<file path="config.mk">
export PLATFORM = asap7
export DESIGN_NAME = alu_serial_sequencer
export DESIGN_NICKNAME = d
export VERILOG_FILES = /design/src/rtl/alu_serial_sequencer.sv
export SDC_FILE = /design/constraint.sdc
export NUM_CORES = 1
export LEC_CHECK = 0
export CAP_MARGIN = 10
export CORE_ASPECT_RATIO = 0.6
export CORE_MARGIN = 2
export CORE_UTILIZATION = 61
export CORNER = TC
export CTS_CLUSTER_SIZE = 24
export DETAILED_ROUTE_END_ITERATION = 10
export DONT_BUFFER_PORTS = 1
export GPL_TIMING_DRIVEN = 0
export PLACE_DENSITY = 0.79
export SLEW_MARGIN = 0
export SYNTH_ARGS = -nofsm -noshare
export SYNTH_HDL_FRONTEND = slang
export SYNTH_SLANG_ARGS = --single-unit
</file>
<file path="constraint.sdc">
# times in ps, capacitances in fF
create_clock -name clk -period 246 [get_ports clk]
set_input_delay 36.9 -clock clk [delete_from_list [all_inputs] [get_ports clk]]
set_output_delay 36.9 -clock clk [all_outputs]
set_load 2 [all_outputs]
</file>
<file path="src/rtl/alu_serial_sequencer.sv">
// -----------------------------------------------------------------------------
// alu_serial_sequencer
//
// Purpose:
//    Drives a single external one-bit ALU slice for WIDTH consecutive cycles to
//    perform a full-width AND / OR / ADD / SUB / SLT, least significant bit
//    first. This block holds the operand shift registers, the slice carry
//    loop and the result shift register. It also moves the MSB "set" (adder
//    sum) bit into result bit 0 for set-less-than.
//
// Ports:
//    clk       in   1      rising-edge clock
//    rst_n     in   1      asynchronous active-low reset
//    start     in   1      operation request, sampled only while idle
//    op        in   3      op[2] = bnegate / bit-0 carry-in,
//                          op[1:0]: 00 AND, 01 OR, 10 ADD, 11 LESS
//    a, b      in   WIDTH  operands, captured on an accepted start
//    busy      out  1      high from the accept edge until done drops
//    done      out  1      one-cycle pulse, result/cout/zero valid
//    result    out  WIDTH  registered result, held until the next accept
//    cout      out  1      final MSB carry (0 for AND/OR)
//    zero      out  1      result == 0, registered alongside result
//    s_a       out  1      slice operand a (A shift register bit 0)
//    s_b       out  1      slice operand b (B shift register bit 0)
//    s_cin     out  1      slice carry-in (carry register)
//    s_less    out  1      slice less input, tied low
//    s_op      out  3      slice op (captured op)
//    s_result  in   1      slice result bit
//    s_set     in   1      slice adder sum bit
//    s_cout    in   1      slice adder carry-out
// -----------------------------------------------------------------------------
module alu_serial_sequencer #(
   parameter int unsigned WIDTH = 8
) (
   input  logic             clk,
   input  logic             rst_n,
   input  logic             start,
   input  logic [2:0]       op,
   input  logic [WIDTH-1:0] a,
   input  logic [WIDTH-1:0] b,
   output logic             busy,
   output logic             done,
   output logic [WIDTH-1:0] result,
   output logic             cout,
   output logic             zero,
   output logic             s_a,
   output logic             s_b,
   output logic             s_cin,
   output logic             s_less,
   output logic [2:0]       s_op,
   input  logic             s_result,
   input  logic             s_set,
   input  logic             s_cout
);

   localparam int unsigned CW = $clog2(WIDTH);
   localparam logic [CW-1:0] LAST_BIT = CW'(WIDTH - 1);

   typedef enum logic [1:0] {
      S_IDLE,
      S_RUN,
      S_SLTFIX,
      S_DONE
   } state_t;

   state_t           state;
   logic [WIDTH-1:0] a_sr;
   logic [WIDTH-1:0] b_sr;
   logic [2:0]       op_q;
   logic             carry;
   logic [CW-1:0]    cnt;
   logic             set_msb;

   // The slice sees register bits directly, so it settles within the same
   // cycle and its outputs are consumed on the next edge.
   assign s_a    = a_sr[0];
   assign s_b    = b_sr[0];
   assign s_cin  = carry;
   assign s_less = 1'b0;
   assign s_op   = op_q;

   always_ff @(posedge clk or negedge rst_n) begin
      if (!rst_n) begin
         state   <= S_IDLE;
         busy    <= 1'b0;
         done    <= 1'b0;
         result  <= '0;
         cout    <= 1'b0;
         zero    <= 1'b1;
         a_sr    <= '0;
         b_sr    <= '0;
         op_q    <= '0;
         carry   <= 1'b0;
         cnt     <= '0;
         set_msb <= 1'b0;
      end else begin
         case (state)
            S_IDLE: begin
               done <= 1'b0;
               if (start) begin
                  a_sr  <= a;
                  b_sr  <= b;
                  op_q  <= op;
                  // bnegate doubles as the +1 needed for two's complement
                  carry <= op[2];
                  cnt   <= '0;
                  busy  <= 1'b1;
                  state <= S_RUN;
               end else begin
                  busy <= 1'b0;
               end
            end

            S_RUN: begin
               // After WIDTH shifts the first slice bit has reached bit 0.
               result <= {s_result, result[WIDTH-1:1]};
               carry  <= s_cout;
               a_sr   <= a_sr >> 1;
               b_sr   <= b_sr >> 1;
               cnt    <= cnt + CW'(1);
               if (cnt == LAST_BIT) begin
                  cout    <= op_q[1] & s_cout;
                  set_msb <= s_set;
                  state   <= (op_q[1:0] == 2'b11) ? S_SLTFIX : S_DONE;
               end
            end

            S_SLTFIX: begin
               // SLT is the sign of a-b with no overflow correction.
               result <= {{(WIDTH-1){1'b0}}, set_msb};
               state  <= S_DONE;
            end

            S_DONE: begin
               done  <= 1'b1;
               zero  <= (result == '0);
               state <= S_IDLE;
            end

            default: begin
               state <= S_IDLE;
            end
         endcase
      end
   end

endmodule

</file>
==> results.md, run 1 <==
* Share of layout cells above drive strength 1 at 0.301
* CTS Buffer Depth at 2
* H-Tree Depth at 2
* Synth Register Bits at 38
* Internal power at 611 uW
* Port Buffers at 0
* Num CTS Buffers at 5
* Library cells used by synthesis at 27
* Maxcap violations at 0
* Clock power share at 0.082
* Final Worst Setup Slack at 15.8 ps
* Largest stage delay on the critical path at 72 ps
* Final Hold Fails at 0
* Status: finished clean
* Max-slew headroom at 0.460
* VDD IR max at 10.7 mV
* Fin crit period at 230 ps
* PD cells at 30100 mW/mm2
* Dpl ws at 18.6 ps
* Worst hold path class: input pin to flip-flop
* Largest net degree at the start of global routing at 39
* Worst slew pin tran at 173 ps
* RR Endpoint: a_sr[4]$_DFFE_PN0P_
* CTS tree: done
* Cells after synthesis at 208
* Synth warn at 1
* Leak at 21.5 nW
* Worst R2R Path Depth at 5
* Drc violations at 0
* RSZ-0062 raised after global routing: no
* Final cell count without fillers at 317
* Crit path buf inv count at 2
* WHS Path Cells at 3
* Initial core utilization at 0.644
* CTS clk-pin slew, worst paths at 32 ps
* Clock sink count at 38
* Routed Antenna Nets at 0
* Logic gate share of total power at 0.549
* Die height at 9.37 um
* Worst Path Max Fanout at 10
* CP max-delay cell: DFFASRHQNx1
* Worst path top cell family by delay: compound AO/OA/AOI/OAI gates
* # setup viols final at 0
* Area of the core at 45.4 um2
* Synthesized area per cell at 0.141 um2
* Root Buffer: BUFx2
* Layout Nets at 304
* Fin crit share at 0.936
* Max Clk Rate at 4.34 GHz
* Clk Latency, worst-skew pair at 53 ps
* GP Congestion at 0.543
* Post-synthesis sequential area ratio at 0.492
* Stages on worst setup path at 5
* Vias at 2140
* DRT Pass-1 Iters at 4
* Fin Setup TNS at 0 ps
* Placed Area at 32.0 um2
* Vias in the first global route at 1874
* Routed WL per cell at 1.94 um
* Clock Skews at 4.31 ps
* 1st-iter DRT viols at 78
* Worst Hold Launch: a[3]
* Startpoint types: flip-flop
* Num ports at 44
* Routed WL at 616 um
* GRT overflow at 0
* Hpwl dp at 450 um
* DIE AREA at 121 um2
* Synthesis-to-layout area growth at 17.8%
* R2R Setup Slk at 16 ps
* Worst Path Required at 280 ps
* Cell Chain, Critical Path: INVx2 > OA21x2 > BUFx2 > OA211x2 > AOI21x1
* Max-slew violations at 0
* Placed Cells at 283
* Vias per std cell at 6.75
* Row count at 19
* Finished Cell Area at 34.5 um2
* Power consumption at 1.04 mW
* Setup crit end kind: flip-flop
* Inserted Diodes at 0
* CP Class: flip-flop to flip-flop
* Die X at 12.9 um
* GR Util All Layers at 0.0622
* First-pass GRT wire length at 960 um
* Switching share of power at 0.411
* Hold Path Sink: a_sr[3]$_DFFE_PN0P_
* Crit path arrival time at 265 ps
* RR Startpoint: state[0]$_DFFE_PN0P_
* Flop pwr share at 0.369
* Cell Area, Synth at 29.3 um2
* Sw Pwr at 426 uW
-- logic make-up after synthesis --
logic type	count (synthesis)	share of synthesized area
fa+ha+maj	1	0.00448
flops	38	0.492
buf+inv	55	0.111
compound gates	67	0.251
simple gates	45	0.138
other cells	2	0.00299
-- worst max path at each step --
| stage | start | endpoint | slack [ps] |
|---|---|---|---|
| 2_1_floorplan | state[0]$_DFFE_PN0P_ | set_msb$_DFFE_PN0P_ | 35 |
| 3_3_place_gp | state[1]$_DFFE_PN0P_ | a_sr[6]$_DFFE_PN0P_ | 23 |
| 3_5_place_dp | state[0]$_DFFE_PN0P_ | a_sr[0]$_DFFE_PN0P_ | 19 |
| 4_1_cts | state[0]$_DFFE_PN0P_ | a_sr[0]$_DFFE_PN0P_ | 18 |
| 5_1_grt | state[0]$_DFFE_PN0P_ | a_sr[4]$_DFFE_PN0P_ | 10 |
| 6_report | state[0]$_DFFE_PN0P_ | a_sr[4]$_DFFE_PN0P_ | 16 |
-- metal layers --
metal / share of wire / up-vias / wire length, um / global-route usage
M1: - / 790 / - / -
M2: 0.37 / 1144 / 227 / 0.150
M3: 0.42 / 177 / 260 / 0.101
M4: 0.16 / 29 / 100 / 0.0357
M5: 0.045 / 0 / 28 / 0.0224
M6: 0 / 0 / 0 / 0
M7: 0 / - / 0 / 0
-- power by group through the flow --
stage               Clock (mW)  Combinational [mW]  Sequential, mW
finish                  0.0850               0.570           0.383
floorplan                    0               0.498           0.379
global placement             0               0.543           0.387
global route            0.0895               0.602           0.388
detailed placement           0               0.550           0.389
CTS                     0.0847               0.568           0.382
-- what timing repair did --
action | 4_1_cts | 5_1_grt
hold buffers | 18 | 9
gates resized for setup | 0 | 0
setup buffers | 0 | 0
hold endpoints to repair | 50 | 9
-- cell usage after synthesis --
master | number | area [um2]
OA211x2 | 19 | 2.22
AO22x1 | 2 | 0.262
INVx2 | 1 | 0.0583
MAJx2 | 1 | 0.131
DFFASRHQNx1 | 38 | 14.4
OAI21x1 | 5 | 0.583
AOI21x1 | 20 | 2.33
AND5x1 | 1 | 0.117
OA21x2 | 7 | 0.714
INVx1 | 36 | 1.57
AND2x2 | 3 | 0.262
TIEHIx1 | 1 | 0.0437
TIELOx1 | 1 | 0.0437
AND4x1 | 1 | 0.102
AND3x1 | 4 | 0.350
OR5x1 | 2 | 0.233
BUFx3 | 4 | 0.350
BUFx2 | 10 | 0.729
OR3x1 | 14 | 1.22
BUFx6f | 3 | 0.437
OR2x2 | 1 | 0.0875
OR4x1 | 1 | 0.102
AO32x1 | 1 | 0.117
NOR2x1 | 5 | 0.437
NAND2x1 | 13 | 1.14
AO21x1 | 13 | 1.14
INVx4 | 1 | 0.0875
-- sequential cells by signal, summed over array words and instances, names as in the netlist --
signal	flops
a_sr	8
b_sr	8
busy	1
cnt	3
cout	1
done	1
result	8
s_cin	1
s_op	3
set_msb	1
state	2
zero	1
-- through the flow --
step,hold slack [ps],util
2_1_floorplan,10.2,-
3_3_place_gp,14.5,0.704
3_5_place_dp,15.4,0.704
4_1_cts,0.145,0.745
5_1_grt,0.0291,0.759
6_report,0.846,0.759
-- final cells by class --
class / count / area, um2
plain buffers: 17 / 1.52
inverters: 38 / 1.72
flip-flops and latches: 38 / 14.4
fillers: 252 / 10.9
multi-input cells: 113 / 11.5
tie cells: 39 / 1.71
well taps: 38 / 1.11
clock buffers: 7 / 0.510
repair buffers: 27 / 1.97
-- worst reg2reg max path: stages (launching register included) --
cell,delay [ps]
DFFASRHQNx1,72
INVx2,17
OA21x2,32
BUFx2,32
OA211x2,45
AOI21x1,14
-- cells in the final DEF (no fill, tap or decap), types with 2 or more instances in the layout --
cell and count:
TIEHIx1 38, BUFx6f 3, DFFASRHQNx1 38, BUFx2 44, INVx1 36, NOR2x1 5
OR3x1 14, BUFx3 4, OA21x2 7, OAI21x1 5, OR5x1 2, AND3x1 4
AOI21x1 20, OA211x2 19, AO22x1 2, NAND2x1 13, AO21x1 13, AND2x2 3
Power figures use the tool's default switching activity.
==> run 2, diff against run 1 <==
--- a/config.mk
+++ b/config.mk
@@ -14,6 +14,7 @@
 export DETAILED_ROUTE_END_ITERATION = 10
 export DONT_BUFFER_PORTS = 1
 export GPL_TIMING_DRIVEN = 0
+export HOLD_SLACK_MARGIN = 12.0
 export PLACE_DENSITY = 0.79
 export SLEW_MARGIN = 0
 export SYNTH_ARGS = -nofsm -noshare
==> run 2 against run 1 <==
Effect of this change:
- die area unchanged
- clock skew increased by 0.17 ps
- highest routed layer unchanged
- via count increased by 1.5%
- global-route usage increased by 0.19 points
- fmax about the same
- sequential power about the same
- critical path type unchanged
- count of clock-buffer cells in the layout unchanged
==> results.md, run 2 (same netlist as run 1, synthesis figures left out) <==
* Setup crit end kind: flip-flop
* Synthesis-to-layout area growth at 19.3%
* VDD IR max at 10.8 mV (+1.1%)
* Final Worst Setup Slack at 15.8 ps (+0.000700 ps)
* GR Util All Layers at 0.0641 (+0.00185)
* Clock sink count at 38 (unchanged)
* Max layer used: M5
* Regs by FF count: a_sr x8, b_sr x8, result x8
* GP Congestion at 0.543 (unchanged)
* Most frequent cells in the layout: 50 x BUFx2, 38 x DFFASRHQNx1, 38 x TIEHIx1
* Inserted Diodes at 0 (unchanged)
* DRT Pass-1 Iters at 3 (-1)
* PD cells at 29800 mW/mm2 (-0.99%)
* # setup viols final at 0 (unchanged)
* Layout Nets at 310 (+2.0%)
* Worst Hold Launch: s_cout
* GRT overflow at 0 (unchanged)
* Routed WL per cell at 1.93 um (-0.58%)
* Vias at 2173 (+1.5%)
* Num CTS Buffers at 5 (unchanged)
* Drc violations at 0 (unchanged)
* Fin crit period at 230 ps (-0.000700 ps)
* Largest stage delay on the critical path at 72 ps (about the same)
* RR Startpoint: state[0]$_DFFE_PN0P_
* Fin crit share at 0.936 (about the same)
* Leak at 21.9 nW (+2.2%)
* Root Buffer: BUFx2
* CTS clk-pin slew, worst paths at 33 ps (about the same)
* Worst hold path class: input pin to flip-flop
* Area of the core at 45.4 um2 (unchanged)
* CP Class: flip-flop to flip-flop
* M4 wire length at 96 um (-4.0%)
* Worst setup path startpoint: state[0]$_DFFE_PN0P_
* Cell Chain, Critical Path: BUFx3 > AND3x1 > BUFx2 > AO22x1 > BUFx2
* Power consumption at 1.04 mW (+0.27%)
* Placed Cells at 283 (unchanged)
* Hpwl dp at 450 um (unchanged)
* Final Hold Fails at 0 (unchanged)
* Status: finished clean
* Finished Cell Area at 34.9 um2 (+1.3%)
* Startpoint types: flip-flop
* CP max-delay cell: DFFASRHQNx1
* Commonest non-fill, non-tap cell in the layout: BUFx2
* Vias in the first global route at 1939 (+3.5%)
* Placed Area at 32.0 um2 (unchanged)
* Dpl ws at 18.6 ps (unchanged)
* Port Buffers at 0 (unchanged)
* H-Tree Depth at 2 (unchanged)
* WL M3 at 265 um (+1.9%)
* Routed Antenna Nets at 0 (unchanged)
* DRT M2 WL at 233 um (+2.6%)
* Worst Path Required at 283 ps (+3 ps)
* Fin Setup TNS at 0 ps (unchanged)
* Max-slew headroom at 0.473 (+0.0129)
* # fillers at 244 (-3.2%)
* Clock Skews at 4.48 ps (+0.168 ps)
* Row count at 19 (unchanged)
* DIE AREA at 121 um2 (unchanged)
* Worst slew pin tran at 169 ps (-4.12 ps)
* Most common cell on crit path: BUFx2
* Max Clk Rate at 4.34 GHz (about the same)
* Final cell count without fillers at 323 (+1.9%)
* CTS tree: done
* Clk Latency, worst-skew pair at 53 ps (about the same)
* Worst path top cell family by delay: buffers and inverters
* Worst Path Max Fanout at 10 (unchanged)
* Vias per std cell at 6.73 (-0.34%)
* Initial core utilization at 0.644 (unchanged)
* Crit path arrival time at 268 ps (+3 ps)
* Largest net degree at the start of global routing at 39 (unchanged)
* Hold Slack at 15.3 ps (+14.4 ps)
* First-pass GRT wire length at 994 um (+3.5%)
* Final Util at 0.769 (+0.00963)
* RSZ-0062 raised after global routing: no
* Die height at 9.37 um (unchanged)
* Die X at 12.9 um (unchanged)
* Post-CTS Resized at 0 (unchanged)
* CTS Buffer Depth at 2 (unchanged)
* 1st-iter DRT viols at 57 (-27%)
* Routed WL at 624 um (+1.3%)
* Share of layout cells above drive strength 1 at 0.316 (+0.0147)
* Crit path buf inv count at 3 (+1)
* Max-slew violations at 0 (unchanged)
* Maxcap violations at 0 (unchanged)
* Num ports at 44 (unchanged)
## run 2: final cells by class
type	instances	area, um2	share of cell area
sequential	38	14.4	0.413
clock buffer	7	0.510	0.0146
inverter	38	1.72	0.0493
timing repair buffer	33	2.41	0.0689
buffer	17	1.52	0.0434
tie	39	1.71	0.0489
tap	38	1.11	0.0317
multi-input combinational	113	11.5	0.331
## run 2: final timing paths
check / cells after the start / slack, ps / end
setup / recovery: 5 / 16 / a_sr[7]$_DFFE_PN0P_
hold / removal: 4 / 15 / cout$_DFFE_PN0P_
setup reg to reg: 5 / 16 / a_sr[7]$_DFFE_PN0P_
hold reg to reg: 1 / 55 / a_sr[5]$_DFFE_PN0P_
max in group asynchronous: 2 / 146 / zero$_DFFE_PN1P_
min in group asynchronous: 2 / 26 / b_sr[4]$_DFFE_PN0P_
## run 2: tightest hold or removal path, delay by kind of cell
family | cells | cell delay [ps]
buffers and inverters | 2 | 34
AO/OA/AOI/OAI | 2 | 18
## run 2: power by group
| part | switching, mW | total [mW] | internal [mW] |
|---|---|---|---|
| combinational | 0.300 | 0.572 | 0.272 |
| clock | 0.0567 | 0.0854 | 0.0287 |
| sequential | 0.0708 | 0.383 | 0.312 |
| total | 0.427 | 1.04 | 0.613 |
## run 2: routing by layer
metal | GRT usage | up-vias
M7 | 0 | -
M1 | - | 802
M5 | 0.0200 | 0
M4 | 0.0328 | 31
M3 | 0.108 | 184
M6 | 0 | 0
M2 | 0.156 | 1156
## run 2: repair_timing
item / 4_1_cts / 5_1_grt
endpoints found under the hold margin: 61 / 2
endpoints found under the setup margin: 0 / 0
setup buffers: 0 / 0
hold buffers: 31 / 2
==> run 3, diff against run 2 <==
--- a/config.mk
+++ b/config.mk
@@ -5,17 +5,17 @@
 export SDC_FILE = /design/constraint.sdc
 export NUM_CORES = 1
 export LEC_CHECK = 0
+export BUFFER_PORTS_ARGS = -buffer_cell BUFx2_ASAP7_75t_R
 export CAP_MARGIN = 10
 export CORE_ASPECT_RATIO = 0.6
 export CORE_MARGIN = 2
-export CORE_UTILIZATION = 61
+export CORE_UTILIZATION = 56
 export CORNER = TC
 export CTS_CLUSTER_SIZE = 24
 export DETAILED_ROUTE_END_ITERATION = 10
-export DONT_BUFFER_PORTS = 1
 export GPL_TIMING_DRIVEN = 0
 export HOLD_SLACK_MARGIN = 12.0
-export PLACE_DENSITY = 0.79
+export PLACE_DENSITY = 0.82
 export SLEW_MARGIN = 0
 export SYNTH_ARGS = -nofsm -noshare
 export SYNTH_HDL_FRONTEND = slang
==> constraint.sdc (replaced) <==
# times in ps, capacitances in fF
create_clock -name clk -period 246 [get_ports clk]
set_input_delay 24.6 -clock clk [delete_from_list [all_inputs] [get_ports clk]]
set_output_delay 24.6 -clock clk [all_outputs]
set_load 2 [all_outputs]
==> run 3 against run 2 <==
Effect of this change:
- final cell count grew 13%
- non-clock buffer count grew 39
- hold slack lost 5.2 ps
- critical endpoint is now a_sr[6]$_DFFE_PN0P_
- highest routed layer unchanged
==> results.md, run 3 (same netlist as run 1, synthesis figures left out) <==
* Crit path capture: a_sr[6]$_DFFE_PN0P_
* Die height at 9.60 um (+2.5%)
* Most frequent cells in the layout: 89 x BUFx2, 38 x DFFASRHQNx1, 38 x TIEHIx1
* Clk Latency, worst-skew pair at 53 ps (about the same)
* Routed WL at 625 um (+0.16%)
* Routed Antenna Nets at 0 (unchanged)
* # setup viols final at 0 (unchanged)
* Hold Slack at 10.0 ps (-5.23 ps)
* 1st-iter DRT viols at 79 (+39%)
* RR Endpoint: a_sr[6]$_DFFE_PN0P_
* Setup crit end kind: flip-flop
* Share of layout cells above drive strength 1 at 0.398 (+0.0824)
* Worst R2R Path Depth at 5 (unchanged)
* Worst setup path startpoint: state[0]$_DFFE_PN0P_
* Crit path buf inv count at 2 (-1)
* Worst Path Max Fanout at 10 (unchanged)
* Drc violations at 0 (unchanged)
* Num ports at 44 (unchanged)
* Hpwl dp at 457 um (+1.6%)
* Fin crit share at 0.933 (-0.00263)
* Clock sink count at 38 (unchanged)
* Placed Area at 35.1 um2 (+9.7%)
* VDD IR max at 11.3 mV (+5.0%)
* GR Util All Layers at 0.0587 (-0.00543)
* Initial core utilization at 0.587 (-0.0573)
* Worst Path Required at 280 ps (-4 ps)
* CP Class: flip-flop to flip-flop
* Finished Cell Area at 37.8 um2 (+8.3%)
* Max-slew violations at 0 (unchanged)
* Max-slew headroom at 0.477 (+0.00389)
* R2R Setup Slk at 16 ps (about the same)
* Largest net degree at the start of global routing at 39 (unchanged)
* H-Tree Depth at 2 (unchanged)
* Root Buffer: BUFx2
* M4 wire length at 81 um (-16%)
* Worst hold path class: input pin to asynchronous set/reset pin
* GRT overflow at 0 (unchanged)
* DRT Pass-1 Iters at 4 (+1)
* Post-CTS Resized at 0 (unchanged)
* Leak at 24.6 nW (+12%)
* CTS tree: done
* Synthesis-to-layout area growth at 29.2%
* Worst slew pin tran at 167 ps (-1.24 ps)
* Sequential Area at 14.4 um2 (unchanged)
* Regs by FF count: a_sr x8, b_sr x8, result x8
* Dpl ws at 21.9 ps (+3.22 ps)
* RR Startpoint: state[0]$_DFFE_PN0P_
* CP max-delay cell: DFFASRHQNx1
* Fin Setup TNS at 0 ps (unchanged)
* Final cell count without fillers at 364 (+13%)
* Clock Skews at 4.80 ps (+0.318 ps)
* Placed Cells at 327 (+16%)
* PD cells at 28500 mW/mm2 (-4.4%)
* Inserted Diodes at 0 (unchanged)
* Hold Buf Count CTS at 29 (-6.5%)
* DIE AREA at 128 um2 (+5.6%)
* Final Worst Setup Slack at 16.4 ps (+0.646 ps)
* Commonest non-fill, non-tap cell in the layout: BUFx2
* Max Clk Rate at 4.36 GHz (+0.28%)
* Largest stage delay on the critical path at 71 ps (about the same)
* Maxcap violations at 0 (unchanged)
* First-pass GRT wire length at 974 um (-2.0%)
* Num CTS Buffers at 5 (unchanged)
* # fillers at 274 (+12%)
* RSZ-0062 raised after global routing: no
* GP Congestion at 0.544 (+0.22%)
* Row count at 20 (+1)
* DRT M2 WL at 241 um (+3.4%)
* Routed WL per cell at 1.72 um (-11%)
* Area taken by multi-input logic gates at 11.5 um2 (unchanged)
* Vias in the first global route at 2011 (+3.7%)
* Cell Chain, Critical Path: INVx2 > OA21x2 > BUFx2 > OA211x2 > AOI21x1
* Area of the core at 49.9 um2 (+9.8%)
* Layout Nets at 349 (+13%)
* Crit path arrival time at 263 ps (-4 ps)
* Vias per std cell at 6.44 (-4.3%)
* Worst path top cell family by delay: compound AO/OA/AOI/OAI gates
* Die X at 13.3 um (+3.0%)
* CTS Buffer Depth at 2 (unchanged)
* Fin crit period at 230 ps (-0.646 ps)
* Port Buffers at 42 (+42)
* Final Hold Fails at 0 (unchanged)
* Power consumption at 1.08 mW (+3.5%)
* Final Util at 0.758 (-0.0101)
* Vias at 2344 (+7.9%)
* CTS clk-pin slew, worst paths at 33 ps (about the same)
* Status: finished clean
* Stages on worst setup path at 5 (unchanged)
* Number of setup buffers added after CTS at 0 (unchanged)
* WL M3 at 268 um (+1.1%)
* Startpoint types: flip-flop
run 3: changes by cell type in the layout (fill, tap and decap cells not counted), sizes merged:
| cell | before | now |
|---|---|---|
| BUF | 57 | 96 |
run 3: final cells by class:
| cell class | instances | area share |
|---|---|---|
| tie | 39 | 0.0451 |
| buffer | 17 | 0.0401 |
| inverter | 38 | 0.0455 |
| timing repair buffer | 72 | 0.139 |
| clock buffer | 7 | 0.0135 |
| multi-input combinational | 113 | 0.305 |
| sequential | 38 | 0.381 |
| tap | 40 | 0.0308 |
run 3: how the worst min path moves through the flow:
stage                                      end  slack (ps)  cells after the start
after floorplan               zero$_DFFE_PN1P_          -2                      0
after global placement     a_sr[7]$_DFFE_PN0P_          48                      2
after detailed placement   b_sr[7]$_DFFE_PN0P_          49                      2
after CTS                 state[0]$_DFFE_PN0P_          13                      3
after global routing       a_sr[0]$_DFFE_PN0P_          12                      2
final                      a_sr[0]$_DFFE_PN0P_          10                      2
run 3: where the power goes:
part,switching [mW],internal (mW),total (mW)
logic,0.307,0.302,0.609
registers,0.0713,0.312,0.384
clock network,0.0555,0.0287,0.0842
run 3: metal layers:
layer	track usage	part of all wire	up-vias
M4	0.0255	0.13	31
M1	-	-	880
M2	0.138	0.39	1239
M6	0	0	0
M5	0.0242	0.054	0
M7	0	0	-
M3	0.102	0.43	194
